--- config.mk ---
export PLATFORM = ihp-sg13g2
export DESIGN_NAME = sprite_store_scan
export DESIGN_NICKNAME = d
export VERILOG_FILES = /design/src/rtl/sprite_store_scan.sv
export SDC_FILE = /design/constraint.sdc
export NUM_CORES = 1
export LEC_CHECK = 0
export BUFFER_PORTS_ARGS = -buffer_cell sg13g2_buf_1
export CAP_MARGIN = 20
export CORE_MARGIN = 24
export CORE_UTILIZATION = 45
export CTS_CLUSTER_DIAMETER = 40
export DETAILED_ROUTE_END_ITERATION = 16
export PLACE_DENSITY = 0.7
export SYNTH_ARGS = -nofsm -noshare
export SYNTH_HDL_FRONTEND = slang
export SYNTH_SLANG_ARGS = --single-unit
--- constraint.sdc ---
create_clock -name clk1 -period 5.4 [get_ports clk1]
set_clock_uncertainty 0.15 [all_clocks]
set_input_delay 0.27 -clock clk1 [delete_from_list [all_inputs] [get_ports clk1]]
set_output_delay 0.27 -clock clk1 [all_outputs]
set_load 0.02 [all_outputs]
--- src/rtl/sprite_store_scan.sv ---
// sprite_store_scan
//   Per-line sprite selection. During SCAN, OAM entries are streamed in and
//   those whose Y range covers the current line are captured into up to
//   N_SLOTS slots in arrival order. During RENDER, each presented pixel X is
//   compared against all live slots. The lowest-numbered hit is registered
//   as a fetch request. sprite_done retires the reported slot.
//
// Ports
//   clk1         sole clock, rising edge
//   reset_video  synchronous active-high reset
//   scan_start   pulse: begin a new scan (wins over everything but reset)
//   oam_valid    oam_y / oam_x / oam_idx valid this cycle
//   oam_y/x/idx  OAM entry fields
//   v            current line number
//   tall         sprite height mode (0 = 8 lines, 1 = 16), latched at scan_start
//   px/px_valid  current pixel X position
//   sprite_done  retire the slot reported by match_slot
//   line_end     end the render phase
//   scanning     FSM in SCAN
//   rendering    FSM in RENDER
//   count/full   slots filled, count == N_SLOTS
//   match*       registered fetch request (slot, OAM index, sprite line)
module sprite_store_scan #(
    parameter int N_SLOTS  = 10,
    parameter int N_OAM    = 40,
    parameter int Y_OFFSET = 16
) (
    input  logic       clk1,
    input  logic       reset_video,
    input  logic       scan_start,
    input  logic       oam_valid,
    input  logic [7:0] oam_y,
    input  logic [7:0] oam_x,
    input  logic [5:0] oam_idx,
    input  logic [7:0] v,
    input  logic       tall,
    input  logic [7:0] px,
    input  logic       px_valid,
    input  logic       sprite_done,
    input  logic       line_end,
    output logic       scanning,
    output logic       rendering,
    output logic [4:0] count,
    output logic       full,
    output logic       match,
    output logic [3:0] match_slot,
    output logic [5:0] match_idx,
    output logic [3:0] match_line
);

    typedef enum logic [1:0] {IDLE, SCAN, RENDER} state_t;

    localparam logic [7:0] Y_OFF8 = 8'(Y_OFFSET);
    localparam logic [4:0] SLOTS5 = 5'(N_SLOTS);
    localparam logic [6:0] OAM7   = 7'(N_OAM);

    state_t             state;
    logic [N_SLOTS-1:0] slot_valid;
    logic [7:0]         slot_x    [N_SLOTS];
    logic [5:0]         slot_idx  [N_SLOTS];
    logic [3:0]         slot_line [N_SLOTS];
    logic [5:0]         entry_cnt;
    logic               tall_q;

    logic [7:0]         line_w;
    logic               in_range;
    logic [6:0]         entry_next;
    logic [N_SLOTS-1:0] retire;
    logic [N_SLOTS-1:0] live;
    logic               hit;
    logic [3:0]         win_slot;
    logic [5:0]         win_idx;
    logic [3:0]         win_line;

    assign scanning  = (state == SCAN);
    assign rendering = (state == RENDER);
    assign full      = (count == SLOTS5);

    // Mod-256 distance from the sprite's top edge to the current line.
    assign line_w     = v + Y_OFF8 - oam_y;
    assign in_range   = tall_q ? (line_w < 8'd16) : (line_w < 8'd8);
    // One bit wider than the entry counter so N_OAM = 64 is reachable.
    assign entry_next = {1'b0, entry_cnt} + 7'd1;

    // The slot being retired is masked out of this edge's search so the
    // registered request moves straight to the next-priority slot.
    always_comb begin
        retire = '0;
        for (int unsigned i = 0; i < N_SLOTS; i++) begin
            retire[i] = sprite_done && match && (match_slot == 4'(i));
        end
        live = slot_valid & ~retire;
    end

    // Priority search: lowest-numbered live slot with an exact X match.
    always_comb begin
        hit      = 1'b0;
        win_slot = '0;
        win_idx  = '0;
        win_line = '0;
        for (int unsigned i = 0; i < N_SLOTS; i++) begin
            if (!hit && live[i] && (slot_x[i] == px)) begin
                hit      = 1'b1;
                win_slot = 4'(i);
                win_idx  = slot_idx[i];
                win_line = slot_line[i];
            end
        end
    end

    always_ff @(posedge clk1) begin
        if (reset_video) begin
            state      <= IDLE;
            slot_valid <= '0;
            count      <= '0;
            entry_cnt  <= '0;
            tall_q     <= 1'b0;
            match      <= 1'b0;
            match_slot <= '0;
            match_idx  <= '0;
            match_line <= '0;
            for (int unsigned i = 0; i < N_SLOTS; i++) begin
                slot_x[i]    <= '0;
                slot_idx[i]  <= '0;
                slot_line[i] <= '0;
            end
        end else if (scan_start) begin
            state      <= SCAN;
            slot_valid <= '0;
            count      <= '0;
            entry_cnt  <= '0;
            tall_q     <= tall;
            match      <= 1'b0;
        end else begin
            case (state)
                IDLE: begin
                    match <= 1'b0;
                end
                SCAN: begin
                    match <= 1'b0;
                    if (oam_valid) begin
                        entry_cnt <= entry_next[5:0];
                        if (entry_next == OAM7) begin
                            state <= RENDER;
                        end
                        if (in_range && !full) begin
                            count <= count + 5'd1;
                            for (int unsigned i = 0; i < N_SLOTS; i++) begin
                                if (count == 5'(i)) begin
                                    slot_valid[i] <= 1'b1;
                                    slot_x[i]     <= oam_x;
                                    slot_idx[i]   <= oam_idx;
                                    slot_line[i]  <= line_w[3:0];
                                end
                            end
                        end
                    end
                end
                RENDER: begin
                    if (line_end) begin
                        state      <= IDLE;
                        slot_valid <= '0;
                        match      <= 1'b0;
                    end else begin
                        slot_valid <= live;
                        if (px_valid && hit) begin
                            match      <= 1'b1;
                            match_slot <= win_slot;
                            match_idx  <= win_idx;
                            match_line <= win_line;
                        end else begin
                            match <= 1'b0;
                        end
                    end
                end
                default: begin
                    state <= IDLE;
                    match <= 1'b0;
                end
            endcase
        end
    end

endmodule
# Word-level counts from Yosys, hierarchy flattened
# Memory sizes are Yosys's and may differ from the RTL's.
# Cells that the tools add are included.
# op_classes
n_addsub,4
n_lt_le_gt_ge,2
n_eq_ne,50
n_reduce_logical,63
n_mux,162
bitwise,36
# ops
operator,count
6-bit two-way mux,20
4-bit two-way mux,28
1-bit two-way mux,96
8-bit == test,10
8-bit two-way mux,10
4-bit AND reduction,13
1-bit logical AND,32
10-bit two-way mux,3
1-bit bitwise OR,30
2-bit by 1-bit inequality test with 1-bit output (second input constant),12
5-bit by 3-bit == test with 1-bit output (second input constant),4
10-bit case mux with 2 select lines,1
4-bit by 3-bit == test with 1-bit output (second input constant),4
5-bit by 4-bit == test with 1-bit output (second input constant),3
10-bit bitwise AND,1
5-bit by 2-bit == test with 1-bit output (second input constant),2
1-bit logical NOT,10
10-bit NOT,1
8-bit by 5-bit adder with 8-bit output (second input constant),1
4-bit by 2-bit == test with 1-bit output (second input constant),2
4-bit == test (second input constant),2
8-bit by 4-bit less-than comparator with 1-bit output (second input constant),1
8-bit by 5-bit less-than comparator with 1-bit output (second input constant),1
8-bit subtractor,1
21 further kinds,29
# word_totals
memories,3
out_inout_bits,23
mem_bits_rw,180
elab_cells,339
register_bits,39
# memory_table
name,words,width,read_ports,rd_clocked_by_memory_dff,wr,line_no,text
slot_x,10,8,10,0,10,59,logic [7:0] slot_x [N_SLOTS];
slot_idx,10,6,10,0,10,60,logic [5:0] slot_idx [N_SLOTS];
slot_line,10,4,10,0,10,61,logic [3:0] slot_line [N_SLOTS];

# Longest topological paths before layout
# Gate-level depths: netlist (run 1).
# logic_depth
ltp_word,44
ltp_mapped,13

# Worst setup path after synthesis (run 1)
# Ideal clock, no wire load.
# synth_timing
kind,input -> register
startpoint,input port v[0]
endpoint,memory slot_idx[9][1]
setup_slack_ns,3.477
setup_time_ns,0.118
path_stages,13
t_arrival_ns,1.655
path_cell_list,nand2b_2 -> a221oi_1 -> o21ai_1 -> buf_4 -> a21o_1 -> a22oi_1 -> and4_1 -> buf_2 -> buf_8 -> nand3_1 -> buf_4 -> buf_4 -> mux2_1
# synth_rtl
item,line_no,text
start: declaration,35,"input logic [7:0] v,"
end: declaration,60,

==> impl_metrics.prom, run 1 <==
# TYPE chip_impl_metric gauge
chip_impl_metric{name="drive_above_1_share",unit="%"} 5.67
chip_impl_metric{name="core",unit="sq mm"} 0.0488
chip_impl_metric{name="gp_routability_congestion",unit=""} 0.516
chip_impl_metric{name="max_clock_freq",unit="GHz"} 0.380
chip_impl_info{name="run_status",value="finished clean"} 1
chip_impl_metric{name="tightest_slew",unit="ns"} 0.832
chip_impl_info{name="start_kind",value="input pin"} 1
chip_impl_metric{name="wl_metal3",unit="microns"} 20300
chip_impl_metric{name="place_area",unit="sq mm"} 0.0238
chip_impl_metric{name="number_of_max_fanout_violations_in_the_final_report",unit=""} 0
chip_impl_info{name="rsz_0062_raised_after_global_routing",value="false"} 1
chip_impl_metric{name="synth_cells",unit=""} 1193
chip_impl_metric{name="totalNegativeSetupSlack",unit="ns"} 0
chip_impl_metric{name="fp.dieArea",unit="sq mm"} 0.0733
chip_impl_metric{name="grt.total_usage",unit="%"} 7.96
chip_impl_metric{name="route.final.wire_length",unit="microns"} 44100
chip_impl_metric{name="place.port_buffers",unit=""} 68
chip_impl_info{name="timing.hold.worst.class",value="in2reg"} 1
chip_impl_metric{name="initial_core_util",unit="%"} 45.7
chip_impl_metric{name="fillCellCount",unit=""} 2611
chip_impl_metric{name="sequential_cell_area_fraction_in_the_yosys_report",unit="%"} 48.1
chip_impl_info{name="worstSetupStartpoint",value="v[1]"} 1
chip_impl_metric{name="rows",unit=""} 58
chip_impl_metric{name="synth.distinct_cells",unit=""} 35
chip_impl_metric{name="antennaDiodeCount",unit=""} 0
chip_impl_metric{name="floorplan.io_pins",unit=""} 69
chip_impl_metric{name="area_delta_synth_final",unit="%"} 20.0
chip_impl_metric{name="worstPathRequired",unit="ns"} 5.44
chip_impl_metric{name="finalHoldViolCount",unit=""} 0
chip_impl_metric{name="dp_hpwl",unit="microns"} 33800
chip_impl_metric{name="grt_pass1_vias",unit=""} 9590
chip_impl_metric{name="vias_per_instance",unit=""} 5.76
chip_impl_metric{name="ir_worst_vdd",unit="mV"} 2.53
chip_impl_metric{name="detail-route-antenna-nets",unit=""} 0
chip_impl_metric{name="syn-mean-instance-area",unit="sq um"} 18.7
chip_impl_metric{name="post_cts.repair.setup_buffers",unit=""} 0
chip_impl_metric{name="cts_htree_levels",unit=""} 3
chip_impl_metric{name="metal4RoutedLength",unit="microns"} 962
chip_impl_metric{name="yosysWarningCount",unit=""} 1
chip_impl_metric{name="final.min_clock_period",unit="ns"} 2.63
chip_impl_metric{name="worst_ep_arrival_time",unit="ns"} 2.68
chip_impl_metric{name="maxSlewViolCount",unit=""} 0
chip_impl_metric{name="detailroute.via_count",unit=""} 9048
chip_impl_metric{name="wirelength_metal2",unit="microns"} 22800
chip_impl_info{name="layout_common_cells",value="sg13g2_dfrbpq_1 (219), sg13g2_tiehi (219), sg13g2_mux2_1 (190), sg13g2_nor2b_1 (183), sg13g2_buf_1 (171)"} 1
chip_impl_metric{name="drcViolationCount",unit=""} 0
chip_impl_metric{name="grt_max_degree",unit=""} 9
chip_impl_metric{name="final_area",unit="sq mm"} 0.0268
chip_impl_metric{name="clock_path_buffers",unit=""} 3
chip_impl_metric{name="cts_buffers",unit=""} 57
chip_impl_metric{name="detail_route.first_pass.iterations",unit=""} 4
chip_impl_info{name="worst-setup-path-type",value="in2reg"} 1
chip_impl_metric{name="antenna_found_initial",unit=""} 0
chip_impl_metric{name="design.final.nets",unit=""} 1584
chip_impl_metric{name="pwr_density_cell",unit="mW/mm^2"} 171
chip_impl_metric{name="numClockSinks",unit=""} 219
chip_impl_metric{name="floorplan.die.height",unit="microns"} 271
chip_impl_info{name="rr_startpoint",value="slot_x[0][0]"} 1
chip_impl_metric{name="chipWidth",unit="microns"} 271
chip_impl_metric{name="clock_latency",unit="ns"} 0.32
chip_impl_metric{name="grt_pass1_wl",unit="microns"} 67800
chip_impl_metric{name="fin_crit_sh",unit="%"} 48.8
chip_impl_metric{name="timing.critical_path.fanout_max",unit=""} 8
chip_impl_info{name="holdCritStartpoint",value="oam_idx[0]"} 1
chip_impl_metric{name="routedWlPerCell",unit="microns"} 28.1
chip_impl_metric{name="setup_viol",unit=""} 0
chip_impl_metric{name="clkSlewWorstSetupHoldPaths",unit="ns"} 0.02
chip_impl_metric{name="ys_ff_latch",unit=""} 219
chip_impl_info{name="cts_tree",value="done"} 1
chip_impl_metric{name="slew_headroom",unit="%"} 66.8
chip_impl_info{name="ctsRootBufferMaster",value="sg13g2_buf_8"} 1
chip_impl_metric{name="maxCapViolations",unit=""} 0
chip_impl_info{name="synth_area_leader_cell",value="sg13g2_dfrbpq_1"} 1
chip_impl_metric{name="num_tap_cells",unit=""} 0
chip_impl_metric{name="synth_area",unit="sq mm"} 0.0223
chip_impl_metric{name="p_leak",unit="uW"} 1.55
chip_impl_info{name="post_synth_main_area_contributors",value="sg13g2_dfrbpq_1 (48%), sg13g2_mux2_1 (15%), sg13g2_nor2b_1 (7.4%)"} 1
chip_impl_metric{name="drt_iter0_markers",unit=""} 379
chip_impl_metric{name="area_share_of_the_leading_cell_type_in_the_synthesized_netlist",unit="%"} 48.1
chip_impl_info{name="worstSetupEndpointType",value="flip-flop"} 1
chip_impl_metric{name="grt-ovfl-total",unit=""} 0
cell families after synthesis:
family	Yosys count	share of synthesized area [%]
DFF	219	48.1
AOI/OAI and AO/OA	112	5.50
muxes	190	15.4
xor gates and xnor gates	95	6.18
other	1	0.0325
and+or+nand+nor	443	18.3
buffers and inverters	133	6.46
per-stage QoR:
stage	hold slack, ns	total power, uW	cells	utilization, %	setup WS (ns)
finish	0.0209	4590	1571	54.8	2.77
global route	0.00409	4680	1571	54.8	2.54
CTS	0.000622	4600	1570	54.8	2.76
detailed placement	0.145	2350	1475	48.8	2.46
global placement	0.136	2350	1475	48.8	2.52
floorplan	0.123	2320	1411	-	3.48
synth_stat cells (all sizes together):
cell / number
nor2b: 183
nor4: 30
buf: 107
o21ai: 26
nand4: 27
nand3: 20
a21oi: 34
or2: 3
nor3: 13
mux2: 190
a221oi: 26
nand2: 26
and3: 6
or4: 3
tiehi: 1
inv: 26
nor2: 78
xnor2: 64
or3: 1
a21o: 10
a22oi: 16
nand3b: 8
and4: 8
and2: 21
dfrbpq: 219
nand2b: 16
xor2: 31
flip-flops by register name, summed over array words and instances, names as in the netlist:
signal	cells
tall_q	1
match_line	4
state	2
slot_x	80
slot_idx	60
slot_valid	10
slot_line	40
entry_cnt	6
count	5
match_idx	6
match	1
match_slot	4
power breakdown:
group | switching (uW) | internal, uW
sequential | 0.905 | 2200
clock | 646 | 1600
combinational | 99.6 | 39.5
routing by layer:
layer,up-vias,global-route usage [%],share of wire (%)
Metal1,4771,-,-
Metal2,4133,19.1,52
Metal3,144,13.2,46
Metal4,0,0.201,2.2
Metal5,-,0,0
layout make-up:
class                   count  area (sq um)  area share (%)
clock buffers              68          2690            10.1
clock inverters            24           176           0.657
inverters                  26           142           0.528
multi-input cells         840         10100            37.9
flip-flops and latches    219         10700            40.1
tie cells                 219          1590            5.94
repair buffers            175          1310            4.88
what timing repair did:
action,4_1_cts,5_1_grt
endpoints found under the hold margin,4,2
endpoints found under the setup margin,0,0
gates resized for setup,0,0
hold buffers,3,1
worst paths after layout:
path              depth (start not counted)              to  slack [ns]
setup / recovery                         12    slot_x[3][3]        2.77
setup reg to reg                         10    match_idx[2]        2.77
hold / removal                            2  slot_idx[1][0]        0.02
hold reg to reg                           2   slot_valid[7]        0.16
worst max-delay path, stage by stage:
cell and delay (ns):
sg13g2_buf_1 0.07, sg13g2_nand2b_1 0.10, sg13g2_a221oi_1 0.20, sg13g2_o21ai_1 0.21
sg13g2_a21o_1 0.15, sg13g2_a22oi_1 0.12, sg13g2_and4_1 0.25, sg13g2_buf_1 0.15
sg13g2_buf_1 0.15, sg13g2_nand4_1 0.47, sg13g2_buf_1 0.33, sg13g2_mux2_1 0.20
(Power assumes the default switching activity.)
==> run 2, diff against run 1 <==
--- a/config.mk
+++ b/config.mk
@@ -5,6 +5,7 @@
 export SDC_FILE = /design/constraint.sdc
 export NUM_CORES = 1
 export LEC_CHECK = 0
+export ABC_AREA = 1
 export BUFFER_PORTS_ARGS = -buffer_cell sg13g2_buf_1
 export CAP_MARGIN = 20
 export CORE_MARGIN = 24
==> constraint.sdc (replaced) <==
create_clock -name clk1 -period 2.5 [get_ports clk1]
set_clock_uncertainty 0.15 [all_clocks]
set_input_delay 0.125 -clock clk1 [delete_from_list [all_inputs] [get_ports clk1]]
set_output_delay 0.125 -clock clk1 [all_outputs]
set_load 0.02 [all_outputs]
==> run 2 against run 1 <==
Global-route usage rose by 0.96 points. Worst hold slack improved by 0.093 ns. Die area rose by 1.4%. Synthesized area up 1.7%. Final area grew 5.7%. Highest routed layer is now Metal5. Cell count increased by 29%. Via count is 28% higher. Count of clock-buffer cells in the layout shrank 3. Power up 110%.
==> impl_metrics.prom, run 2 <==
# TYPE chip_impl_metric gauge
chip_impl_metric{name="area_share_of_the_leading_cell_type_in_the_synthesized_netlist",unit="%"} 47.3
chip_impl_info{name="layout_commonest_cell",value="sg13g2_nand3_1"} 1
chip_impl_metric{name="vias_per_instance",unit=""} 5.73
chip_impl_metric{name="gp_routability_congestion",unit=""} 0.499
chip_impl_metric{name="floorplan.die.height",unit="microns"} 273
chip_impl_metric{name="maxCapViolations",unit=""} 0
chip_impl_info{name="critical_path.cell_chain",value="dlygate4sd3_1 -> buf_1 -> nand2_1 -> a21oi_1 -> nor2b_1 -> nand2_1 -> nand2_2 -> nand2_2 -> nand2_1 -> nand2_1 -> nand2_1 -> nand2_1 -> nand2_1 -> nand2_2 -> nor2_2 -> buf_1 -> nand4_1 -> buf_1 -> nand3_1 -> nand2_1"} 1
chip_impl_metric{name="grt-ovfl-total",unit=""} 0
chip_impl_metric{name="ir_worst_vdd",unit="mV"} 7.71
chip_impl_info{name="run_status",value="finished clean"} 1
chip_impl_metric{name="fin_crit_sh",unit="%"} 92.4
chip_impl_metric{name="grt_pass1_vias",unit=""} 11500
chip_impl_metric{name="clock_latency",unit="ns"} 0.32
chip_impl_info{name="reg.largest.list",value="slot_x (80), slot_idx (60), slot_line (40)"} 1
chip_impl_metric{name="synth.distinct_cells",unit=""} 30
chip_impl_metric{name="maxSlewViolCount",unit=""} 0
chip_impl_metric{name="totalPowerFinal",unit="uW"} 9860
chip_impl_metric{name="route.final.wire_length",unit="microns"} 50900
chip_impl_metric{name="yosysWarningCount",unit=""} 1
chip_impl_info{name="library_cell_with_the_highest_instance_count_after_synthesis",value="sg13g2_nand3_1"} 1
chip_impl_metric{name="sequential_cell_area_fraction_in_the_yosys_report",unit="%"} 47.3
chip_impl_metric{name="timing.critical_path.fanout_max",unit=""} 8
chip_impl_metric{name="drive_above_1_share",unit="%"} 6.96
chip_impl_metric{name="dp_hpwl",unit="microns"} 38800
chip_impl_metric{name="slew_headroom",unit="%"} 85.6
chip_impl_metric{name="drcViolationCount",unit=""} 0
chip_impl_metric{name="max_clock_freq",unit="GHz"} 0.433
chip_impl_metric{name="worstPathRequired",unit="ns"} 2.54
chip_impl_metric{name="pwr_density_cell",unit="mW/mm^2"} 348
chip_impl_metric{name="setup_viol",unit=""} 0
chip_impl_metric{name="drt_iter0_markers",unit=""} 704
chip_impl_info{name="cpMostUsedCell",value="sg13g2_nand2_1"} 1
chip_impl_metric{name="rows",unit=""} 58
chip_impl_metric{name="tightest_slew",unit="ns"} 0.361
chip_impl_metric{name="design.final.nets",unit=""} 2039
chip_impl_metric{name="detail_route.first_pass.iterations",unit=""} 5
chip_impl_metric{name="routedWlPerCell",unit="microns"} 25.1
chip_impl_info{name="timing.critical_path.max_delay_family",value="simple AND/OR/NAND/NOR gates"} 1
chip_impl_metric{name="synth_cells",unit=""} 1552
chip_impl_metric{name="totalNegativeSetupSlack",unit="ns"} 0
chip_impl_info{name="start_kind",value="input pin"} 1
chip_impl_metric{name="num_tap_cells",unit=""} 0
chip_impl_metric{name="grt.total_usage",unit="%"} 8.92
chip_impl_metric{name="cts_buffers",unit=""} 57
chip_impl_metric{name="final.min_clock_period",unit="ns"} 2.31
chip_impl_metric{name="power.share.clock",unit="%"} 48.2
chip_impl_info{name="layout_common_cells",value="sg13g2_nand3_1 (407), sg13g2_nand2_1 (307), sg13g2_buf_1 (236), sg13g2_dfrbpq_1 (219), sg13g2_tiehi (219)"} 1
chip_impl_metric{name="final_critical_path_setup_slack",unit="ns"} 0.189
chip_impl_metric{name="grt_pass1_wl",unit="microns"} 78000
chip_impl_metric{name="ys_ff_latch",unit=""} 219
chip_impl_metric{name="max_stage_delay",unit="ns"} 0.36
chip_impl_metric{name="antenna_found_initial",unit=""} 0
chip_impl_metric{name="place.port_buffers",unit=""} 68
chip_impl_info{name="largest_register",value="slot_x"} 1
chip_impl_metric{name="worst_ep_arrival_time",unit="ns"} 2.36
chip_impl_info{name="synth_commonest_cells",value="sg13g2_nand3_1 (407), sg13g2_nand2_1 (307), sg13g2_dfrbpq_1 (219), sg13g2_buf_1 (85), sg13g2_nor2_1 (82)"} 1
chip_impl_metric{name="clock_path_buffers",unit=""} 3
chip_impl_metric{name="numClockSinks",unit=""} 219
chip_impl_metric{name="cts_htree_levels",unit=""} 3
chip_impl_metric{name="grt_max_degree",unit=""} 9
chip_impl_metric{name="largest_register_ff_count",unit=""} 80
chip_impl_metric{name="detail-route-antenna-nets",unit=""} 0
chip_impl_metric{name="seq_power_share",unit="%"} 48.2
chip_impl_metric{name="fp.dieArea",unit="sq mm"} 0.0743
chip_impl_metric{name="detailedPlace.worstSlack",unit="ns"} 0.0485
chip_impl_metric{name="detailroute.via_count",unit=""} 11600
chip_impl_metric{name="power.share.switching",unit="%"} 16.7
chip_impl_metric{name="antennaDiodeCount",unit=""} 0
chip_impl_metric{name="p_leak",unit="uW"} 1.45
chip_impl_metric{name="p_sw",unit="uW"} 1640
chip_impl_info{name="synth_flop_type",value="sg13g2_dfrbpq_1"} 1
chip_impl_metric{name="cts_resized",unit=""} 0
chip_impl_metric{name="area_delta_synth_final",unit="%"} 24.8
chip_impl_info{name="worstSetupEndpointType",value="flip-flop"} 1
chip_impl_metric{name="clkSlewWorstSetupHoldPaths",unit="ns"} 0.02
chip_impl_metric{name="syn-mean-instance-area",unit="sq um"} 14.6
chip_impl_info{name="cts_tree",value="done"} 1
chip_impl_metric{name="floorplan.io_pins",unit=""} 69
chip_impl_metric{name="core",unit="sq mm"} 0.0491
chip_impl_metric{name="chipWidth",unit="microns"} 273
chip_impl_metric{name="synth_area",unit="sq mm"} 0.0227
chip_impl_metric{name="initial_core_util",unit="%"} 46.2
chip_impl_metric{name="critPathBufInv",unit=""} 4
chip_impl_metric{name="power_report.internal_total",unit="uW"} 8210
chip_impl_metric{name="number_of_max_fanout_violations_in_the_final_report",unit=""} 0
chip_impl_metric{name="power.share.combinational",unit="%"} 3.6
chip_impl_info{name="ctsRootBufferMaster",value="sg13g2_buf_8"} 1
chip_impl_metric{name="finalHoldViolCount",unit=""} 0
chip_impl_info{name="synth_area_leader_cell",value="sg13g2_dfrbpq_1"} 1
chip_impl_info{name="worst-setup-path-type",value="in2reg"} 1
chip_impl_info{name="timing.hold.worst.class",value="in2reg"} 1
chip_impl_info{name="cp_slowest_cell",value="sg13g2_dlygate4sd3_1"} 1
chip_impl_info{name="post_synth_main_area_contributors",value="sg13g2_dfrbpq_1 (47%), sg13g2_nand3_1 (16%), sg13g2_nand2_1 (9.8%)"} 1
==> run 2: tightest hold or removal path, cell delays in order <==
cell	delay [ns]
sg13g2_buf_1	0.07
sg13g2_inv_1	0.03
sg13g2_nand2_1	0.05
sg13g2_xnor2_1	0.14
sg13g2_nand3_1	0.07
sg13g2_nand2_1	0.05
==> run 2: timing repair <==
action / 4_1_cts / 5_1_grt
setup endpoints to repair: 0 / 102
setup buffers: 0 / 16
endpoints found under the hold margin: 63 / 0
hold buffers: 25 / 0
==> run 2: final timing paths <==
check / start / end / slack (ns) / depth (start not counted)
setup / recovery: oam_y[0] / slot_x[7][7] / 0.19 / 20
hold / removal: v[0] / slot_line[8][1] / 0.11 / 6
setup reg to reg: match_slot[3] / match_idx[4] / 0.22 / 15
hold reg to reg: slot_line[0][1] / slot_line[0][1] / 0.14 / 2
==> run 2: area by class of cell <==
cell class | count | area [sq um]
clock buffers | 65 | 2600
clock inverters | 28 | 201
fillers | 2735 | 20800
inverters | 67 | 365
multi-input cells | 1127 | 10200
flip-flops and latches | 219 | 10700
tie cells | 219 | 1590
repair buffers | 302 | 2650
==> run 2: kinds of logic after synthesis <==
| kind of cell | synth area share (%) |
|---|---|
| flip-flops | 47.3 |
| buffers and inverters | 7.87 |
| AO/OA/AOI/OAI | 2.56 |
| AND/OR/NAND/NOR | 36.1 |
| XOR/XNOR | 6.20 |
| other | 0.0320 |
==> run 2: power groups by stage <==
stage                     Combinational, uW  Clock [uW]  Sequential (uW)
after floorplan                         213           0             4790
after global placement                  309           0             4790
after detailed placement                313           0             4790
after CTS                               339        4780             4760
after global routing                    384        4930             4750
final                                   350        4750             4760
==> run 2: per-layer routing <==
metal	vias to the layer above	GRT usage, %	routed length (microns)
Metal1	5992	-	-
Metal2	5252	22.9	27000
Metal3	365	13.7	21700
Metal4	4	0.0408	2290
Metal5	-	0	11
==> run 2: per-stage QoR <==
stage	cells	hold slack [ns]	utilization, %	cell area [sq um]
floorplan	1770	0.106	-	24300
global placement	1893	0.126	50.7	24900
detailed placement	1893	0.132	50.7	24900
CTS	2011	0.0814	57.3	28100
global route	2027	0.123	57.6	28300
finish	2027	0.114	57.6	28300
